This run uses the IHP SG13G2 PDK with a modified .lib file. The gates' delay, capacitance and power values were changed, so the results differ from those of the original IHP SG13G2. The other PDK files (.lef, .gds, wire RC) are unchanged.

[src/rtl/sap1_fetch_unit_pkg.sv]
// Shared constants for the SAP-1 fetch stage: opcodes, one-hot T-states,
// default widths and a one-hot integrity helper.
package sap1_fetch_unit_pkg;

  localparam int SAP1_ADDR_W = 4;
  localparam int SAP1_DATA_W = 8;

  // Opcodes (upper nibble of the instruction word)
  localparam logic [3:0] OP_LDA = 4'h0;
  localparam logic [3:0] OP_ADD = 4'h1;
  localparam logic [3:0] OP_SUB = 4'h2;
  localparam logic [3:0] OP_JMP = 4'h6;
  localparam logic [3:0] OP_OUT = 4'hE;
  localparam logic [3:0] OP_HLT = 4'hF;

  // One-hot T-states, bit0 = T1 ... bit5 = T6
  localparam logic [5:0] T1 = 6'b000001;
  localparam logic [5:0] T2 = 6'b000010;
  localparam logic [5:0] T3 = 6'b000100;
  localparam logic [5:0] T4 = 6'b001000;
  localparam logic [5:0] T5 = 6'b010000;
  localparam logic [5:0] T6 = 6'b100000;

  // True when exactly one bit of the ring is set.
  function automatic logic onehot6(input logic [5:0] v);
    logic [2:0] cnt;
    cnt = 3'd0;
    for (int i = 0; i < 6; i++) begin
      cnt = cnt + {2'b00, v[i]};
    end
    return (cnt == 3'd1);
  endfunction

endpackage

[src/rtl/sap1_ring_counter.sv]
// Six-phase one-hot ring counter with synchronous clear and enable.
// A ring found holding a non one-hot pattern re-enters at T1 on its
// next enabled edge instead of circulating the corrupt pattern.
module sap1_ring_counter
  import sap1_fetch_unit_pkg::*;
(
  input  logic       clk,
  input  logic       clr,
  input  logic       en,
  output logic [5:0] state
);

  // Ring register: clear to T1, rotate left when enabled, otherwise hold.
  always_ff @(posedge clk) begin
    if (clr) begin
      state <= T1;
    end else if (en) begin
      if (onehot6(state)) begin
        state <= {state[4:0], state[5]};
      end else begin
        state <= T1;
      end
    end else begin
      state <= state;
    end
  end

endmodule

[src/rtl/sap1_fetch_unit.sv]
// SAP-1 instruction-fetch stage: program counter, MAR, IR and T-state ring.
// Optional feature macro: SAP1_JMP_EN (opcode JMP loads PC at the end of T4).
module sap1_fetch_unit
  import sap1_fetch_unit_pkg::*;
#(
  parameter int ADDR_W = SAP1_ADDR_W,
  parameter int DATA_W = SAP1_DATA_W
) (
  input  logic              clk,
  input  logic              clr,
  input  logic              run,
  input  logic              mar_ld,
  input  logic [DATA_W-1:0] rom_data,
  output logic [ADDR_W-1:0] mar_out,
  output logic [ADDR_W-1:0] pc_out,
  output logic [DATA_W-1:0] ir_out,
  output logic [5:0]        t_state,
  output logic              halt
);

  logic [ADDR_W-1:0] pc_r;
  logic [ADDR_W-1:0] mar_r;
  logic [DATA_W-1:0] ir_r;
  logic              halt_r;

  logic [ADDR_W-1:0] pc_s;
  logic [ADDR_W-1:0] mar_s;
  logic [DATA_W-1:0] ir_s;
  logic              halt_s;

  logic [3:0]        opcode_s;
  logic [ADDR_W-1:0] operand_s;
  logic              advance_s;
  logic              hlt_in_t4_s;
  logic              ring_en_s;

  assign opcode_s    = ir_r[DATA_W-1 -: 4];
  assign operand_s   = ir_r[ADDR_W-1:0];
  assign advance_s   = run & ~halt_r;
  assign hlt_in_t4_s = (t_state == T4) && (opcode_s == OP_HLT);
  // The ring stops on T4 of a HLT so the halted machine reports T4.
  assign ring_en_s   = advance_s & ~hlt_in_t4_s;

  sap1_ring_counter u_ring (
    .clk   (clk),
    .clr   (clr),
    .en    (ring_en_s),
    .state (t_state)
  );

  // Next-state of PC/MAR/IR/halt: actions taken at the edge ending each phase.
  always_comb begin
    pc_s   = pc_r;
    mar_s  = mar_r;
    ir_s   = ir_r;
    halt_s = halt_r;
    if (advance_s) begin
      case (t_state)
        T1: mar_s = pc_r;
        T2: pc_s  = pc_r + ADDR_W'(1);
        T3: ir_s  = rom_data;
        T4: begin
          if (mar_ld) begin
            mar_s = operand_s;
          end else begin
            mar_s = mar_r;
          end
          if (opcode_s == OP_HLT) begin
            halt_s = 1'b1;
          end else begin
            halt_s = halt_r;
          end
`ifdef SAP1_JMP_EN
          if (opcode_s == OP_JMP) begin
            pc_s = operand_s;
          end else begin
            pc_s = pc_r;
          end
`else
          pc_s = pc_r;
`endif
        end
        default: begin
          pc_s   = pc_r;
          mar_s  = mar_r;
          ir_s   = ir_r;
          halt_s = halt_r;
        end
      endcase
    end else begin
      pc_s   = pc_r;
      mar_s  = mar_r;
      ir_s   = ir_r;
      halt_s = halt_r;
    end
  end

  // Architectural registers with synchronous clear that overrides everything.
  always_ff @(posedge clk) begin
    if (clr) begin
      pc_r   <= {ADDR_W{1'b0}};
      mar_r  <= {ADDR_W{1'b0}};
      ir_r   <= {DATA_W{1'b0}};
      halt_r <= 1'b0;
    end else begin
      pc_r   <= pc_s;
      mar_r  <= mar_s;
      ir_r   <= ir_s;
      halt_r <= halt_s;
    end
  end

  assign pc_out  = pc_r;
  assign mar_out = mar_r;
  assign ir_out  = ir_r;
  assign halt    = halt_r;

endmodule

[config.mk]
export PLATFORM = ihp-sg13g2
export DESIGN_NAME = sap1_fetch_unit
export DESIGN_NICKNAME = d
export VERILOG_FILES = /design/src/rtl/sap1_fetch_unit_pkg.sv /design/src/rtl/sap1_ring_counter.sv /design/src/rtl/sap1_fetch_unit.sv
export SDC_FILE = /design/constraint.sdc
export NUM_CORES = 1
export LEC_CHECK = 0
export BUFFER_PORTS_ARGS = -buffer_cell sg13g2_buf_4
export CAP_MARGIN = 10
export CORE_ASPECT_RATIO = 0.7
export CORE_MARGIN = 22
export CORE_UTILIZATION = 35
export CTS_CLUSTER_DIAMETER = 100
export DETAILED_ROUTE_END_ITERATION = 10
export GPL_ROUTABILITY_DRIVEN = 0
export LIB_FILES = /design/modified/sg13g2_stdcell_typ_1p20V_25C.lib
export SYNTH_ARGS = -nofsm -noshare
export SYNTH_HDL_FRONTEND = slang
export SYNTH_SLANG_ARGS = --single-unit
[constraint.sdc]
create_clock -name clk -period 0.8 [get_ports clk]
set_input_delay 0.04 -clock clk [delete_from_list [all_inputs] [get_ports clk]]
set_output_delay 0.04 -clock clk [all_outputs]
set_load 0.01 [all_outputs]
[ihp-sg13g2_excerpts/config.mk]
# From ihp-sg13g2/config.mk (excerpt)
# The design's config.mk overrides what is set with ?=.
export DONT_USE_CELLS += \
sg13g2_lgcp_1 \
sg13g2_sighold \
sg13g2_slgcp_1 \
sg13g2_dfrbp_2
export IO_PLACER_V ?= Metal2
export IO_PLACER_H ?= Metal3
export CORE_MARGIN ?= 17.5
export PLACE_DENSITY ?= 0.65
export MIN_ROUTING_LAYER    ?= Metal2
export MAX_ROUTING_LAYER    ?= Metal5
[ihp-sg13g2_excerpts/tech.lef]
# From ihp-sg13g2/lef/sg13g2_tech.lef (excerpt)
LAYER Metal2
  TYPE ROUTING ;
  DIRECTION VERTICAL ;
  PITCH 0.48 ;
  WIDTH 0.20 ;
END Metal2
LAYER Metal3
  TYPE ROUTING ;
  DIRECTION HORIZONTAL ;
  PITCH 0.42 ;
  WIDTH 0.20 ;
END Metal3
LAYER Metal4
  TYPE ROUTING ;
  DIRECTION VERTICAL ;
  PITCH 0.48 ;
  WIDTH 0.20 ;
END Metal4
LAYER Metal5
  TYPE ROUTING ;
  DIRECTION HORIZONTAL ;
  PITCH 0.42 ;
  WIDTH 0.20 ;
END Metal5
# From ihp-sg13g2/lef/sg13g2_stdcell.lef (excerpt)
SITE CoreSite
  CLASS CORE ;
  SIZE 0.48 BY 3.78 ;
END CoreSite
[ihp-sg13g2_excerpts/setRC.tcl]
# From ihp-sg13g2/setRC.tcl (excerpt)
# kohm/um and pF/um, for estimates until the routed wires are extracted.
set_layer_rc -layer Metal2 -resistance 2.53519E-03 -capacitance 1.69121E-04
set_layer_rc -layer Metal3 -resistance 1.54329E-03 -capacitance 1.82832E-04
set_layer_rc -layer Metal4 -resistance 6.31424E-04 -capacitance 1.66454E-04
set_layer_rc -layer Metal5 -resistance 6.84051E-04 -capacitance 8.57431E-05
set_wire_rc -signal -resistance 2.07259E-03 -capacitance 1.73072E-04
set_wire_rc -clock -resistance 2.48603E-03 -capacitance 1.44812E-04
[ihp-sg13g2_excerpts/modified/cells.lib]
/* Modified .lib (not the original IHP SG13G2 values) */
/* An excerpt, not the whole library; the values are the modified ones that the flow read. Cells:
   for some kinds of gate, the type with the most instances after synthesis of run 1. It also covers
   part of the worst setup path after synthesis of run 1. Some of that path's arcs have their delay
   table, with only the index points near the path's slews and loads. Where several tables fit an
   arc's edges, the slowest sets its delay; tables that set no delay on this path are left out. The
   other tables are samples, cut to their first index points. Everything else is left out. */
/* /design/modified/sg13g2_stdcell_typ_1p20V_25C.lib (modified) */
library (sg13g2_stdcell_typ_1p20V_25C) {
  delay_model : table_lookup;
  capacitive_load_unit (1,pf);
  leakage_power_unit : "1pW";
  time_unit : "1ns";
  voltage_unit : "1V";
  nom_voltage : 1.2;
  power_lut_template (POWER_7x7ds1) {
    variable_1 : input_transition_time;
    variable_2 : total_output_net_capacitance;
  }
  lu_table_template (TIMING_DELAY_7x7ds1) {
    variable_1 : input_net_transition;
    variable_2 : total_output_net_capacitance;
  }
  power_lut_template (passive_POWER_7x1ds1) {
    variable_1 : input_transition_time;
  }
  cell (sg13g2_a21oi_1) {
    area : 9.072;
    cell_leakage_power : 88.1473;
    pin (Y) {
      direction : "output";
      function : "!((A1*A2)+B1)";
      max_capacitance : 0.3;
      timing () {
        related_pin : "A1";
        timing_sense : negative_unate;
        timing_type : combinational;
        cell_rise (TIMING_DELAY_7x7ds1) {
          index_1 ("0.0186, 0.0966");
          index_2 ("0.001, 0.0234");
          values ( \
            "0.0295534, 0.112583", \
            "0.0457681, 0.133032" \
          );
        }
      }
      internal_power () {
        related_pin : "B1";
        rise_power (POWER_7x7ds1) {
          index_1 ("0.0186, 0.0966, 0.174");
          index_2 ("0.001, 0.0234, 0.039");
          values ( \
            "0.00134492, 0.00161325, 0.0015885", \
            "0.00130927, 0.00146401, 0.00149281", \
            "0.00140162, 0.0014181, 0.00145378" \
          );
        }
      }
    }
    pin (A1) {
      direction : "input";
      capacitance : 0.00373726;
    }
    pin (A2) {
      direction : "input";
      capacitance : 0.00378137;
    }
    pin (B1) {
      direction : "input";
      capacitance : 0.00356908;
    }
  }
  cell (sg13g2_and4_1) {
    area : 14.5152;
    cell_leakage_power : 173.176;
    pin (X) {
      direction : "output";
      function : "(A*B*C*D)";
      max_capacitance : 0.3;
      timing () {
        related_pin : "A";
        timing_sense : positive_unate;
        timing_type : combinational;
        cell_rise (TIMING_DELAY_7x7ds1) {
          index_1 ("0.0186, 0.0966, 0.174");
          index_2 ("0.001, 0.0234");
          values ( \
            "0.0807859, 0.139621", \
            "0.102141, 0.161463", \
            "0.119582, 0.179555" \
          );
        }
      }
    }
    pin (A) {
      direction : "input";
      capacitance : 0.00289112;
    }
    pin (B) {
      direction : "input";
      capacitance : 0.00304486;
    }
    pin (C) {
      direction : "input";
      capacitance : 0.00303925;
    }
    pin (D) {
      direction : "input";
      capacitance : 0.00304896;
    }
  }
  cell (sg13g2_buf_1) {
    area : 7.2576;
    cell_leakage_power : 91.5631;
    pin (X) {
      direction : "output";
      function : "A";
      max_capacitance : 0.3;
    }
    pin (A) {
      direction : "input";
      capacitance : 0.00203705;
    }
  }
  cell (sg13g2_buf_16) {
    area : 45.36;
    pin (X) {
      direction : "output";
      function : "A";
      max_capacitance : 4.8;
      timing () {
        related_pin : "A";
        timing_sense : positive_unate;
        timing_type : combinational;
        cell_fall (TIMING_DELAY_7x7ds1) {
          index_1 ("0.0186, 0.0966, 0.174");
          index_2 ("0.001, 0.3744");
          values ( \
            "0.0403987, 0.0829184", \
            "0.0641005, 0.107448", \
            "0.0798374, 0.124492" \
          );
        }
      }
    }
    pin (A) {
      direction : "input";
      capacitance : 0.0153449;
    }
  }
  cell (sg13g2_dfrbpq_1) {
    area : 48.9888;
    cell_leakage_power : 760.669;
    pin (Q) {
      direction : "output";
      function : "IQ";
      max_capacitance : 0.3;
      timing () {
        related_pin : "CLK";
        timing_sense : non_unate;
        timing_type : rising_edge;
        cell_fall (TIMING_DELAY_7x7ds1) {
          index_1 ("0.0186, 0.0966, 0.174");
          index_2 ("0.0234, 0.039");
          values ( \
            "0.110833, 0.129177", \
            "0.130832, 0.14925", \
            "0.144217, 0.162614" \
          );
        }
      }
    }
    pin (CLK) {
      direction : "input";
      capacitance : 0.00373907;
      internal_power () {
        rise_power (passive_POWER_7x1ds1) {
          index_1 ("0.0186, 0.0966, 0.174");
          values ( \
            "0.0109363, 0.0105539, 0.01058" \
          );
        }
      }
    }
    pin (D) {
      direction : "input";
      capacitance : 0.00191649;
    }
    pin (RESET_B) {
      direction : "input";
      capacitance : 0.00686699;
    }
    ff (IQ,IQN) {
      clear : "RESET_B'";
      clocked_on : "CLK";
      next_state : "D";
    }
  }
  cell (sg13g2_inv_1) {
    area : 5.4432;
    cell_leakage_power : 85.0543;
    pin (Y) {
      direction : "output";
      function : "!(A)";
      max_capacitance : 0.3;
      timing () {
        related_pin : "A";
        timing_sense : negative_unate;
        timing_type : combinational;
        cell_rise (TIMING_DELAY_7x7ds1) {
          index_1 ("0.0186, 0.0966");
          index_2 ("0.001, 0.0234");
          values ( \
            "0.0189195, 0.0781051", \
            "0.0366467, 0.117189" \
          );
        }
      }
    }
    pin (A) {
      direction : "input";
      capacitance : 0.00381371;
    }
  }
  cell (sg13g2_mux2_1) {
    area : 18.144;
    cell_leakage_power : 238.949;
    pin (X) {
      direction : "output";
      function : "(!S*A0)+(S*A1)";
      max_capacitance : 0.3;
      timing () {
        related_pin : "A0";
        timing_sense : positive_unate;
        timing_type : combinational;
        cell_rise (TIMING_DELAY_7x7ds1) {
          index_1 ("0.0186, 0.0966, 0.174");
          index_2 ("0.001, 0.0234");
          values ( \
            "0.0528785, 0.100146", \
            "0.0766482, 0.124138", \
            "0.0928234, 0.140911" \
          );
        }
      }
    }
    pin (A0) {
      direction : "input";
      capacitance : 0.0035313;
    }
    pin (A1) {
      direction : "input";
      capacitance : 0.00366345;
    }
    pin (S) {
      direction : "input";
      capacitance : 0.00641389;
    }
  }
  cell (sg13g2_nand2_1) {
    area : 7.2576;
    cell_leakage_power : 62.5591;
    pin (Y) {
      direction : "output";
      function : "!(A*B)";
      max_capacitance : 0.3;
      internal_power () {
        related_pin : "B";
        rise_power (POWER_7x7ds1) {
          index_1 ("0.0186, 0.0966");
          index_2 ("0.001, 0.0234");
          values ( \
            "0.00111253, 0.00119667", \
            "0.00102552, 0.00111903" \
          );
        }
      }
    }
    pin (A) {
      direction : "input";
      capacitance : 0.00357855;
    }
    pin (B) {
      direction : "input";
      capacitance : 0.00369287;
    }
  }
  cell (sg13g2_nand4_1) {
    area : 10.8864;
    pin (Y) {
      direction : "output";
      function : "!(A*B*C*D)";
      max_capacitance : 0.3;
      timing () {
        related_pin : "D";
        timing_sense : negative_unate;
        timing_type : combinational;
        cell_fall (TIMING_DELAY_7x7ds1) {
          index_1 ("0.0186, 0.0966, 0.174");
          index_2 ("0.001, 0.0234");
          values ( \
            "0.0555807, 0.174796", \
            "0.072892, 0.19429", \
            "0.084755, 0.210002" \
          );
        }
      }
    }
    pin (A) {
      direction : "input";
      capacitance : 0.00356008;
    }
    pin (B) {
      direction : "input";
      capacitance : 0.00373282;
    }
    pin (C) {
      direction : "input";
      capacitance : 0.00375605;
    }
    pin (D) {
      direction : "input";
      capacitance : 0.00371918;
    }
  }
  cell (sg13g2_nor2_1) {
    area : 7.2576;
    cell_leakage_power : 64.6803;
    pin (Y) {
      direction : "output";
      function : "!(A+B)";
      max_capacitance : 0.3;
      timing () {
        related_pin : "B";
        timing_sense : negative_unate;
        timing_type : combinational;
        cell_rise (TIMING_DELAY_7x7ds1) {
          index_1 ("0.0186, 0.0966, 0.174");
          index_2 ("0.001, 0.0234");
          values ( \
            "0.019494, 0.0923362", \
            "0.0320751, 0.111753", \
            "0.0388708, 0.130047" \
          );
        }
      }
    }
    pin (A) {
      direction : "input";
      capacitance : 0.00377044;
    }
    pin (B) {
      direction : "input";
      capacitance : 0.00361963;
    }
  }
  cell (sg13g2_o21ai_1) {
    area : 9.072;
    cell_leakage_power : 151.968;
    pin (Y) {
      direction : "output";
      function : "!((A1+A2)*B1)";
      max_capacitance : 0.3;
      timing () {
        related_pin : "A1";
        timing_sense : negative_unate;
        timing_type : combinational;
        cell_rise (TIMING_DELAY_7x7ds1) {
          index_1 ("0.0186, 0.0966, 0.174");
          index_2 ("0.001, 0.0234");
          values ( \
            "0.0614942, 0.205737", \
            "0.0877204, 0.235549", \
            "0.104773, 0.261064" \
          );
        }
      }
    }
    pin (A1) {
      direction : "input";
      capacitance : 0.00320297;
    }
    pin (A2) {
      direction : "input";
      capacitance : 0.00317357;
    }
    pin (B1) {
      direction : "input";
      capacitance : 0.00304915;
    }
  }
  cell (sg13g2_or4_1) {
    area : 14.5152;
    cell_leakage_power : 100.528;
    pin (X) {
      direction : "output";
      function : "(A+B+C+D)";
      max_capacitance : 0.3;
      timing () {
        related_pin : "C";
        timing_sense : positive_unate;
        timing_type : combinational;
        cell_fall (TIMING_DELAY_7x7ds1) {
          index_1 ("0.0186, 0.0966");
          index_2 ("0.001, 0.0234");
          values ( \
            "0.13299, 0.202302", \
            "0.153492, 0.223314" \
          );
        }
      }
    }
    pin (A) {
      direction : "input";
      capacitance : 0.00232906;
    }
    pin (B) {
      direction : "input";
      capacitance : 0.00224744;
    }
    pin (C) {
      direction : "input";
      capacitance : 0.00221795;
    }
    pin (D) {
      direction : "input";
      capacitance : 0.00214406;
    }
  }
  cell (sg13g2_tiehi) {
    area : 7.2576;
    cell_leakage_power : 53.4208;
    pin (L_HI) {
      direction : "output";
      function : "1";
    }
  }
  cell (sg13g2_xor2_1) {
    area : 14.5152;
    cell_leakage_power : 210.691;
    pin (X) {
      direction : "output";
      function : "(A^B)";
      max_capacitance : 0.3;
      timing () {
        related_pin : "B";
        timing_sense : positive_unate;
        timing_type : combinational;
        when : "!A";
        cell_fall (TIMING_DELAY_7x7ds1) {
          index_1 ("0.0186, 0.0966, 0.174");
          index_2 ("0.001, 0.0234, 0.039");
          values ( \
            "0.0421015, 0.0737755, 0.0920748", \
            "0.0583326, 0.0907577, 0.109214", \
            "0.0693852, 0.102626, 0.121303" \
          );
        }
      }
    }
    pin (A) {
      direction : "input";
      capacitance : 0.00695178;
    }
    pin (B) {
      direction : "input";
      capacitance : 0.00621409;
    }
  }
}
The following results are with the modified .lib, not the original.
-- Yosys cells after proc, flatten, opt, wreduce, memory -nomap -nowiden
Index checks and enable logic that the tools add are counted.
- register bits after elaboration: 23
- input port bits: 12
- $add $sub $neg: 6
- eq/ne operators: 7
- multiplexer cells: 3
- bitwise logic cells: 4
- reductions and logical operators: 6
- operators by type and width (cell ; number):
    $add 3x1->3 ; 4
    $pmux 4 s2 ; 1
    $eq 6x1->1 const B ; 1
    $eq 6x2->1 const B ; 1
    $eq 6x3->1 const B ; 1
    $eq 6x4->1 const B ; 1
    $mux 6 ; 1
    $reduce_and 3->1 ; 2
    $add 4x1->4 const B ; 1
    $eq 4x4->1 const B ; 1
    $mux 4 ; 1
    $reduce_and 2->1 ; 2
    $eq 3x1->1 const B ; 1
    $add 1x1->2 ; 1
    $and 1x1->1 ; 2
    $ne 2x2->1 const B ; 1
    $not 1->1 ; 2
    $reduce_bool 2->1 ; 1
    $logic_and 1x1->1 ; 1

-- Depth between registers and ports, before layout
Gate-level depths: netlist of run 1.
- depth after elaboration: 7
- gate-level depth with buffers: 7
- gate-level depth less buffers: 5

-- Cells and area by module
Synthesis of run 1 repeated with hierarchy kept, for this count alone.
- cells, all modules: 129
- area total of the unflattened synthesis: 2215.3 um^2
- modules (own cells, without submodules) (module ; instances ; cells an instance ; area each (um^2) ; sequential area each (um^2)):
    sap1_fetch_unit ; 1 ; 93 ; 1609.4 ; 832.8
    sap1_ring_counter ; 1 ; 36 ; 605.9 ; 293.9

-- Worst setup path before layout of run 1
OpenSTA, ideal clock, no wires.
- kind: flip-flop to flip-flop
- start point: register u_ring.state[5]
- end point: register pc_r[3], in the netlist pc_out[3]
- library setup time: 0.062 ns
- arrival time: 0.598 ns
- required time: 0.738 ns
- path slack: 0.140 ns
- cell stages (with the launch flop): 7
- buffers on the path: 1
- path through: dfrbpq_1 -> buf_16 -> or4_1 -> nor3_2 -> nand4_1 -> xor2_1 -> nor2_1
- word-level cells in the longest chain between the ends: 2
- ends and longest elaborated chain (what ; RTL line ; RTL):
    start, declared ; sap1_ring_counter.sv:10 ; output logic [5:0] state
    start signal, assigned ; sap1_ring_counter.sv:19 ; state <= {state[4:0], state[5]};
    start signal, assigned ; sap1_ring_counter.sv:24 ; state <= state;
    $eq 6x2->1 ; sap1_fetch_unit.sv:58 ; case (t_state)
    $reduce_and 2->1 (no source line) ; - ;
    end signal, assigned ; sap1_fetch_unit.sv:101 ; pc_r <= {ADDR_W{1'b0}};
    end signal, assigned ; sap1_fetch_unit.sv:106 ; pc_r <= pc_s;
    end, declared ; sap1_fetch_unit.sv:21 ; logic [ADDR_W-1:0] pc_r;
No other way between the ends.
A chain may end at the register's enable or synchronous reset.

-- Worst setup path after layout of run 1
- start point: register u_ring.state[5]
- end point: register ir_r[2], in the netlist ir_out[2]
- word-level cells in the longest chain between the ends: 2
- ends and longest elaborated chain (what ; RTL line ; RTL):
    $eq 6x3->1 ; sap1_fetch_unit.sv:58 ;
    $reduce_and 2->1 (no source line) ; - ;
    end signal, assigned ; sap1_fetch_unit.sv:103 ; ir_r <= {DATA_W{1'b0}};
    end signal, assigned ; sap1_fetch_unit.sv:108 ; ir_r <= ir_s;
    end, declared ; sap1_fetch_unit.sv:23 ; logic [DATA_W-1:0] ir_r;
No other way between the ends.

-- Cells and area after synthesis of run 1, for the excerpt's cell types
- instances and area (library cell ; number ; total area (um^2)):
    nand2_1 ; 24 ; 174.2
    dfrbpq_1 ; 23 ; 1126.7
    a21oi_1 ; 18 ; 163.3
    nor2_1 ; 10 ; 72.6
    mux2_1 ; 4 ; 72.6
    xor2_1 ; 4 ; 58.1
    nand4_1 ; 4 ; 43.5
    o21ai_1 ; 4 ; 36.3
    buf_1 ; 4 ; 29.0
    inv_1 ; 2 ; 10.9
    buf_16 ; 1 ; 45.4
    and4_1 ; 1 ; 14.5
    or4_1 ; 1 ; 14.5
    tiehi ; 1 ; 7.3
    types not in the excerpt (12) ; 30 ; 319.3
    total ; 131 ; 2188.1

-- Slew, load and delay along the worst setup path after synthesis of run 1
OpenSTA, ideal clock, no wires.
- kind: flip-flop to flip-flop
- launch clock arrival: 0.0000 ns
- arc by arc (library cell ; pins ; edges ; slew at the input (ns) ; output load (pF) ; cell delay (ns)):
    dfrbpq_1 ; CLK -> Q ; rise -> fall ; 0.0000 ; 0.0251 ; 0.1080
    buf_16 ; A -> X ; fall -> fall ; 0.0444 ; 0.0304 ; 0.0516
    or4_1 ; C -> X ; fall -> fall ; 0.0144 ; 0.0107 ; 0.1619
    nor3_2 ; A -> Y ; fall -> rise ; 0.0533 ; 0.0214 ; 0.0949
    nand4_1 ; D -> Y ; rise -> fall ; 0.0956 ; 0.0061 ; 0.1004
    xor2_1 ; B -> X ; fall -> fall ; 0.0740 ; 0.0035 ; 0.0573
    nor2_1 ; B -> Y ; fall -> rise ; 0.0267 ; 0.0019 ; 0.0238
- arrival time: 0.5979 ns
- required time: 0.7383 ns
- path slack: 0.1404 ns

The following results are with the modified .lib, not the original.
==> reports/qor.txt, run 1 <==
outcome - finished clean
Yosys reg bits - 23
fillers - 355
worst skew pair latency - 0.12 ns
pin count of the biggest net entering global routing - 9
clk root buf - buf_4
wirelength, routed - 4240 µm
Tightest Pin Transition - 0.213 ns
leakage power - 0.200 µW
Critical Path RT - 0.86 ns
clock skew - 0.00382 ns
global-route usage over all layers - 3.99%
Die ar. - 15300 µm²
Area contributors post-synth - dfrbpq_1 51%, nand2_1 8.0%, a21oi_1 7.5%, mux2_1 3.3%, nor2_1 3.3%
Metal2 Routed Length - 2270 µm
Synth area leader - dfrbpq_1
# IOs - 35
Primary FF master, synth - dfrbpq_1
CP Launch Type - flop
cell area after synthesis - 2190 µm²
CTS tree - done
area of the multi-input gates - 916 µm²
DP Wirelength - 3460 µm
vias per cell - 5.27
synthesized netlist cell count - 131
top post-synthesis cells by count - 24 x nand2_1, 23 x dfrbpq_1, 18 x a21oi_1
final period utilization - 90.4%
average wire per standard cell - 21.7 µm
Congestion Overflow GR - 0
placed cell count - 188
Arrival @ worst endpoint - 0.78 ns
count of final setup violators - 0
Slew Limit Fails - 0
core area - 6050 µm²
Post-route DRC - 0
Final nets - 208
total setup buffers inserted after CTS - 0
antenna violations before repair - 0
CTS clk-pin slew, worst paths - 0.03 ns
Area Growth Syn to Fin - 31.7%
DRT Pass-1 Iters - 4
pins over their fanout limit - 0
sequential area share after synthesis - 51.5%
Relative slew margins - 91.5%
Sequential Area - 1130 µm²
vias in the first global route - 1073
PortBufs - 34
crit end category - flop
Initial Util - 36.2%
first-pass GRT wire length - 6670 µm
RSZ-0062 raised after global routing - no
maximum clock frequency - 1.38 GHz
pwr dens - 772 nW/µm²
Final Hold Fails - 0
Yosys cell types - 26
hold crit path type - primary input to flop
Max Buffers Root-to-Sink - 2
most frequent cell after synthesis - nand2_1
total CTS buffers - 5
Site Rows - 17
crit path kind - flop to flop
share of cells above drive strength 1 - 21.5%
antenna-violating nets left - 0
post-CTS resize count - 0
WL Metal4 - 40 µm
Via Count - 1028
Avg Inst Size Synth - 16.7 µm²
initial DRC count - 31
post-route minimum period - 0.723 ns
Well Taps - 0
hold bufs inserted after CTS - 1
YS warnings - 1
fin cells - 195
clock sink total - 23
crit-path max FO - 8
Yosys top cell area share - 51.5%
Max Cap Viol - 0
routed length on Metal3 - 1930 µm
Max VDD drop - 12000 µV
CTS H-tree lvls - 2
Antenna Cells - 0
Total Negative Setup Slacks - 0 ns
Die Y - 110 µm
chip width - 139 µm
Design Power - 2220 µW
-- cell families after synthesis --
group	count (synthesis)	synth area share, %
XOR/XNOR	5	3.32
AND/OR/NAND/NOR	61	23.8
AO/OA/AOI/OAI	26	11.4
other	1	0.332
multiplexers	4	3.32
buffers and inverters	11	6.30
flip-flops	23	51.5
-- final timing paths --
path,to,depth (start not counted),start,slack (ns)
min reg2reg,mar_out[1],2,mar_out[1],0.17
max reg2reg,ir_out[2],5,u_ring.state[5],0.08
min,ir_out[0],3,rom_data[0],0.02
max,ir_out[2],5,u_ring.state[5],0.08
-- flip-flops by register name, indices dropped and copies added, names as in the netlist --
signal / count
ir_out: 8
u_ring.state: 6
mar_out: 4
pc_out: 4
halt: 1
-- through the flow --
stage,util (%),instance area [µm²],setup WS [ns],hold slack [ns]
after floorplan,-,2350,0.140,0.103
after global placement,46.1,2790,0.109,0.126
after detailed placement,46.1,2790,0.0886,0.126
after CTS,47.7,2880,0.0783,0.0180
after global routing,47.7,2880,0.0154,0.0142
final,47.7,2880,0.0772,0.0210
-- report_power, final --
group          total, µW  switching (µW)  internal [µW]
sequential          1580            20.0           1560
combinational        162            97.4           64.6
clock                484             293            191
-- layer usage --
layer	part of all wire, %	track usage [%]	vias to the layer above
Metal1	-	-	572
Metal2	54	10.0	447
Metal3	45	6.39	9
Metal4	0.94	0	0
Metal5	0	0	-
-- final cells by class --
| type | count | share of cell area [%] |
|---|---|---|
| Timing Repair Buffer | 45 | 20.2 |
| Multi-Input combinational cell | 96 | 31.8 |
| Clock buffer | 5 | 2.52 |
| Clock inverter | 1 | 0.189 |
| Inverter | 2 | 0.378 |
| Tie cell | 23 | 5.79 |
| Sequential cell | 23 | 39.1 |
-- cells in the final DEF, fill, tap and decap left out --
master and n:
buf_1 10, a21oi_1 18, nand3_1 4, nor2b_1 2, mux2_1 4, a22oi_1 1, o21ai_1 4, a221oi_1 1
buf_4 39, nor2_1 10, xor2_1 4, or4_1 1, nor3_2 1, inv_1 3, dlygate4sd3_1 1, nand2b_1 7
xnor2_1 1, tiehi 23, nand4_1 4, dfrbpq_1 23, nand2_1 24, nor2_2 2, a21o_1 2, nor3_1 5
and4_1 1
-- worst max-delay path, stage by stage (launching register included) --
cell and delay [ns]:
dfrbpq_1 0.14, nor3_1 0.14, and4_1 0.15, buf_1 0.12, nand2_1 0.06, a21oi_1 0.04
(Power assumes the default switching activity.)
==> run 2: changes to the inputs <==
--- a/config.mk
+++ b/config.mk
@@ -7,13 +7,16 @@
 export LEC_CHECK = 0
 export BUFFER_PORTS_ARGS = -buffer_cell sg13g2_buf_4
 export CAP_MARGIN = 10
+export CELL_PAD_IN_SITES_DETAIL_PLACEMENT = 1
+export CELL_PAD_IN_SITES_GLOBAL_PLACEMENT = 2
 export CORE_ASPECT_RATIO = 0.7
 export CORE_MARGIN = 22
-export CORE_UTILIZATION = 35
+export CORE_UTILIZATION = 31
 export CTS_CLUSTER_DIAMETER = 100
 export DETAILED_ROUTE_END_ITERATION = 10
 export GPL_ROUTABILITY_DRIVEN = 0
 export LIB_FILES = /design/modified/sg13g2_stdcell_typ_1p20V_25C.lib
+export PLACE_DENSITY_LB_ADDON = 0.1
 export SYNTH_ARGS = -nofsm -noshare
 export SYNTH_HDL_FRONTEND = slang
 export SYNTH_SLANG_ARGS = --single-unit
The following results are with the modified .lib, not the original.
==> run 2 against run 1 <==
Net effect: final cell count decreased by 1.0%; worst setup slack about the same; fmax about the same; core utilization decreased by 5.8 points; register-to-register slack about the same; count of clock-buffer cells in the layout unchanged; critical path type unchanged; sequential share of layout area increased by 0.30 points.
==> reports/qor.txt, run 2 (synthesis results as in run 1) <==
outcome - finished clean
CTS H-tree lvls - 2 (unchanged)
antenna-violating nets left - 0 (unchanged)
pin count of the biggest net entering global routing - 9 (unchanged)
initial DRC count - 41 (+32%)
CP max-delay cell - nor3_1
DRT Pass-1 Iters - 4 (unchanged)
count of final setup violators - 0 (unchanged)
max reg flops - 8 (unchanged)
hold crit path type - primary input to flop
clock skew - 0.000977 ns (-0.00284 ns)
total setup buffers inserted after CTS - 0 (unchanged)
leakage power - 0.230 µW (+15%)
Die Y - 114 µm (+3.8%)
total CTS buffers - 5 (unchanged)
share of cells above drive strength 1 - 22.3% (+0.74 points)
post-CTS resize count - 0 (unchanged)
Slew Limit Fails - 0 (unchanged)
crit-path most repeated cell - a21oi_1
Total Negative Setup Slacks - 0 ns (unchanged)
Antenna Cells - 0 (unchanged)
RSZ-0062 raised after global routing - no
pwr dens - 781 nW/µm² (+1.2%)
DP Wirelength - 3990 µm (+15%)
antenna violations before repair - 0 (unchanged)
Net Sw Frac - 19.0% (+0.50 points)
Seq pwr share - 70.6% (-0.3 points)
clock sink total - 23 (unchanged)
Max VDD drop - 8980 µV (-25%)
worst skew pair latency - 0.12 ns (about the same)
setup ws final - 0.0768 ns (-0.000431 ns)
final period utilization - 90.4% (about the same)
worst slack at placement - 0.0808 ns (-0.00775 ns)
crit end category - flop
Well Taps - 0 (unchanged)
# IOs - 35 (unchanged)
CP delay by family, top - simple AND/OR/NAND/NOR gates
CTS clk-pin slew, worst paths - 0.03 ns (about the same)
vias per cell - 5.32 (+0.94%)
chip width - 144 µm (+4.3%)
worst-path cell chain - nor3_1, nand3_1, a21oi_1, buf_1, nand2_1, a21oi_1
PortBufs - 34 (unchanged)
wirelength, routed - 4810 µm (+14%)
most common cell after layout, fill and taps aside - buf_4
Initial Util - 32.1% (-4.1 points)
CP Launch Type - flop
first-pass GRT wire length - 7700 µm (+15%)
P_sw - 424 µW (+3.2%)
RR Startpoint - u_ring.state[5]
vias in the first global route - 1110 (+3.4%)
maximum clock frequency - 1.38 GHz (about the same)
Relative slew margins - 91.2% (-0.33 points)
CTS tree - done
crit-path max FO - 8 (unchanged)
commonest cells after routing, fill and taps aside - 39 x buf_4, 24 x nand2_1, 23 x dfrbpq_1, 23 x tiehi, 18 x a21oi_1
Max Cap Viol - 0 (unchanged)
Tightest Pin Transition - 0.221 ns (+0.00825 ns)
hold bufs inserted after CTS - 0 (-1)
WHS - 0.00669 ns (-0.0143 ns)
Max Buffers Root-to-Sink - 2 (unchanged)
crit path kind - flop to flop
CP peak stage delay - 0.16 ns (about the same)
Post-route DRC - 0 (unchanged)
Site Rows - 18 (+1)
fillers - 489 (+38%)
Congestion Overflow GR - 0 (unchanged)
clk root buf - buf_4
Final Hold Fails - 0 (unchanged)
beginning of the critical path - u_ring.state[5]
clock power share - 22.0% (+0.2 points)
pins over their fanout limit - 0 (unchanged)
Critical Path RT - 0.86 ns (about the same)
Final nets - 206 (-0.96%)
worst path buffer plus inverter count - 1 (unchanged)
Comb pwr share - 7.4% (about the same)
average wire per standard cell - 24.9 µm (+15%)
Hold Path Origin - clr
Area Growth Syn to Fin - 30.7%
Via Count - 1027 (-0.097%)
Die ar. - 16500 µm² (+8.2%)
global-route usage over all layers - 4.27% (+0.29 points)
post-route minimum period - 0.723 ns (+0.000431 ns)
Int Pwr - 1810 µW (-0.14%)
Arrival @ worst endpoint - 0.78 ns (about the same)
core area - 6830 µm² (+13%)
[run 2: power by group through the flow]
stage / Clock [µW] / Sequential [µW] / Combinational [µW]
2_1_floorplan: 0 / 1590 / 105
3_3_place_gp: 0 / 1590 / 163
3_5_place_dp: 0 / 1590 / 163
4_1_cts: 514 / 1580 / 164
5_1_grt: 566 / 1580 / 182
6_report: 492 / 1580 / 165
[run 2: cell type report]
type | instances | area, µm² | share of cell area (%)
Clock buffer | 5 | 72.6 | 2.54
Tie cell | 23 | 167 | 5.84
Inverter | 2 | 10.9 | 0.381
Sequential cell | 23 | 1130 | 39.4
Clock inverter | 1 | 5.44 | 0.190
Timing Repair Buffer | 43 | 561 | 19.6
Multi-Input combinational cell | 96 | 916 | 32.0
[run 2: per-stage QoR]
step           power (µW)  instances  utilization, %  area (µm²)
2_1_floorplan        1690        153               -        2350
3_3_place_gp         1750        187            40.7        2780
5_1_grt              2330        193            41.9        2860
6_report             2230        193            41.9        2860
3_5_place_dp         1750        187            40.7        2780
4_1_cts              2250        193            41.9        2860
[run 2: path summary, 6_finish.rpt]
path                                   endpoint  slack [ns]  depth (start not counted)
worst max-delay path                 mar_out[1]        0.08                          6
worst min-delay path            u_ring.state[3]       0.007                          2
worst max register to register       mar_out[1]        0.08                          6
worst min register to register             halt        0.17                          2
[run 2: metal layers]
metal   routed length (µm)  up-vias  GRT usage, %
Metal2                2710      454          11.3
Metal1                   -      569             -
Metal3                2090        4          6.51
Metal4                  16        0             0
Metal5                   0        -             0
==> run 3: changes to the inputs <==
--- a/config.mk
+++ b/config.mk
@@ -11,7 +11,7 @@
 export CELL_PAD_IN_SITES_GLOBAL_PLACEMENT = 2
 export CORE_ASPECT_RATIO = 0.7
 export CORE_MARGIN = 22
-export CORE_UTILIZATION = 31
+export CORE_UTILIZATION = 35
 export CTS_CLUSTER_DIAMETER = 100
 export DETAILED_ROUTE_END_ITERATION = 10
 export GPL_ROUTABILITY_DRIVEN = 0
@@ -19,4 +19,5 @@
 export PLACE_DENSITY_LB_ADDON = 0.1
 export SYNTH_ARGS = -nofsm -noshare
 export SYNTH_HDL_FRONTEND = slang
+export SYNTH_HIERARCHICAL = 1
 export SYNTH_SLANG_ARGS = --single-unit
==> constraint.sdc (replaced) <==
create_clock -name clk -period 0.9 [get_ports clk]
set_input_delay 0.045 -clock clk [delete_from_list [all_inputs] [get_ports clk]]
set_output_delay 0.045 -clock clk [all_outputs]
set_load 0.01 [all_outputs]
The following results are with the modified .lib, not the original.
==> run 3 against run 2 <==
Net effect: register-to-register slack improved by 0.12 ns; synthesized cell count decreased by 1.5%; combinational power decreased by 6%; sequential power decreased by 11%; core utilization increased by 6.9 points; critical endpoint is now u_ring/state[0]; highest routed layer is now Metal3.
==> reports/qor.txt, run 3 <==
outcome - finished clean
Max Buffers Root-to-Sink - 2 (unchanged)
share of cells above drive strength 1 - 25.9% (+3.6 points)
maximum clock frequency - 1.42 GHz (+3.0%)
commonest cells after routing, fill and taps aside - 39 x buf_4, 23 x dfrbpq_1, 23 x tiehi
first-pass GRT wire length - 7440 µm (-3.3%)
Tightest Pin Transition - 0.193 ns (-0.0283 ns)
Area Growth Syn to Fin - 33.9%
Die ar. - 15400 µm² (-6.8%)
clock sink total - 23 (unchanged)
post-CTS resize count - 0 (unchanged)
Well Taps - 0 (unchanged)
total CTS buffers - 5 (unchanged)
Via Count - 1031 (+0.39%)
DRT Pass-1 Iters - 3 (-1)
core area - 6080 µm² (-11%)
crit path kind - flop to flop
Design Power - 1980 µW (-11%)
Congestion Overflow GR - 0 (unchanged)
final period utilization - 78.0% (-12 points)
fillers - 439 (-10%)
Final Hold Fails - 0 (unchanged)
initial DRC count - 16 (-61%)
Relative slew margins - 92.3% (+1.1 points)
Max Cap Viol - 0 (unchanged)
wirelength, routed - 4630 µm (-3.7%)
average wire per standard cell - 23.5 µm (-5.7%)
max reg flops - 8 (unchanged)
CTS tree - done
pin count of the biggest net entering global routing - 9 (unchanged)
Area contributors post-synth - dfrbpq_1 51%, nor2_1 5.2%, a21oi_1 4.9%, mux2_1 4.1%, nand2b_1 3.7%
CTS H-tree lvls - 2 (unchanged)
Hold Path Origin - clr
global-route usage over all layers - 4.43% (+0.16 points)
hold bufs inserted after CTS - 0 (unchanged)
YS warnings - 4 (+3)
Initial Util - 36.5% (+4.4 points)
Site Rows - 17 (-1)
antenna violations before repair - 0 (unchanged)
Final nets - 210 (+1.9%)
antenna-violating nets left - 0 (unchanged)
vias per cell - 5.23 (-1.6%)
crit end category - flop
total setup buffers inserted after CTS - 0 (unchanged)
WHS - 0.0183 ns (+0.0116 ns)
post-route minimum period - 0.702 ns (-0.0209 ns)
RR Startpoint - u_ring/state[5]
clock skew - 0.00314 ns (+0.00217 ns)
worst skew pair latency - 0.12 ns (about the same)
pins over their fanout limit - 0 (unchanged)
top post-synthesis cells by count - 23 x dfrbpq_1, 16 x nor2_1, 12 x a21oi_1
count of final setup violators - 0 (unchanged)
DP Wirelength - 3910 µm (-2.0%)
area of the multi-input gates - 971 µm² (+5.9%)
synthesized netlist cell count - 129 (-1.5%)
# IOs - 35 (unchanged)
sequential area share after synthesis - 50.9% (-0.63 points)
Yosys reg bits - 23 (unchanged)
hold crit path type - primary input to flop
Slew Limit Fails - 0 (unchanged)
Antenna Cells - 0 (unchanged)
CTS clk-pin slew, worst paths - 0.03 ns (about the same)
PortBufs - 34 (unchanged)
utilization after layout - 48.8% (+6.9 points)
Post-route DRC - 0 (unchanged)
Synth area leader - dfrbpq_1
Yosys cell types - 28 (+7.7%)
RSZ-0062 raised after global routing - no
beginning of the critical path - u_ring/state[5]
cell area after synthesis - 2220 µm² (+1.2%)
Total Negative Setup Slacks - 0 ns (unchanged)
Primary FF master, synth - dfrbpq_1
Max VDD drop - 4520 µV (-50%)
pwr dens - 669 nW/µm² (-14%)
most frequent cell after synthesis - dfrbpq_1
Yosys top cell area share - 50.9% (-0.63 points)
Arrival @ worst endpoint - 0.76 ns (-0.02 ns)
chip width - 139 µm (-3.7%)
clk root buf - buf_4
Avg Inst Size Synth - 17.2 µm² (+2.8%)
CP Launch Type - flop
Die Y - 111 µm (-3.3%)
Sequential Area - 1130 µm² (unchanged)
most common cell after layout, fill and taps aside - buf_4
crit-path max FO - 6 (-2)
leakage power - 0.178 µW (-23%)
Critical Path RT - 0.96 ns (+0.10 ns)
vias in the first global route - 1165 (+5.0%)
## run 3: worst paths after layout
kind,cells past startpoint,to,slack [ns]
worst max-delay path,8,u_ring/state[0],0.20
worst min-delay path,2,u_ring/state[5],0.02
worst max register to register,8,u_ring/state[0],0.20
worst min register to register,2,mar_out[3],0.16
## run 3: area by class of cell
class | instances | share of cell area, %
flip-flops and latches | 23 | 38.0
multi-input cells | 92 | 32.7
repair buffers | 45 | 19.3
tie cells | 23 | 5.63
clock buffers | 5 | 2.45
inverters | 8 | 1.71
clock inverters | 1 | 0.183
## run 3: per-layer routing
| metal | part of all wire (%) | global-route usage, % | wire length (µm) | up-vias |
|---|---|---|---|---|
| Metal4 | 0 | 0 | 0 | 0 |
| Metal5 | 0 | 0 | 0 | - |
| Metal1 | - | - | - | 562 |
| Metal3 | 46 | 7.37 | 2120 | 0 |
| Metal2 | 54 | 10.8 | 2510 | 469 |
## run 3: logic make-up after synthesis
family                    count (synthesis)  synth area share, %
AOI/OAI and AO/OA                        17                 7.37
xor gates and xnor gates                  6                 3.93
buffers and inverters                    12                 4.67
DFF                                      23                 50.9
muxes                                     7                 5.90
other                                     2                0.655
and+or+nand+nor                          62                 26.6
## run 3: power breakdown
part	total (µW)	switching [µW]	internal [µW]
Clock	424	254	170
Sequential	1410	15.2	1390
Combinational	155	91.1	64.0
Total	1980	360	1620
## run 3: metrics by stage
stage,setup slack (ns),instances,instance area [µm²]
final,0.198,197,2970
after global routing,0.121,197,2970
after detailed placement,0.200,191,2890
after floorplan,0.120,150,2370
after global placement,0.206,191,2890
after CTS,0.188,197,2970
## run 3: worst max-delay path: stages (launching register included)
cell and delay, ns:
dfrbpq_1 0.14, nor3_2 0.08, nand3_1 0.08, nor2_1 0.06, nor2b_1 0.05, inv_4 0.04
nor4_2 0.02, o21ai_1 0.09, a21o_1 0.07
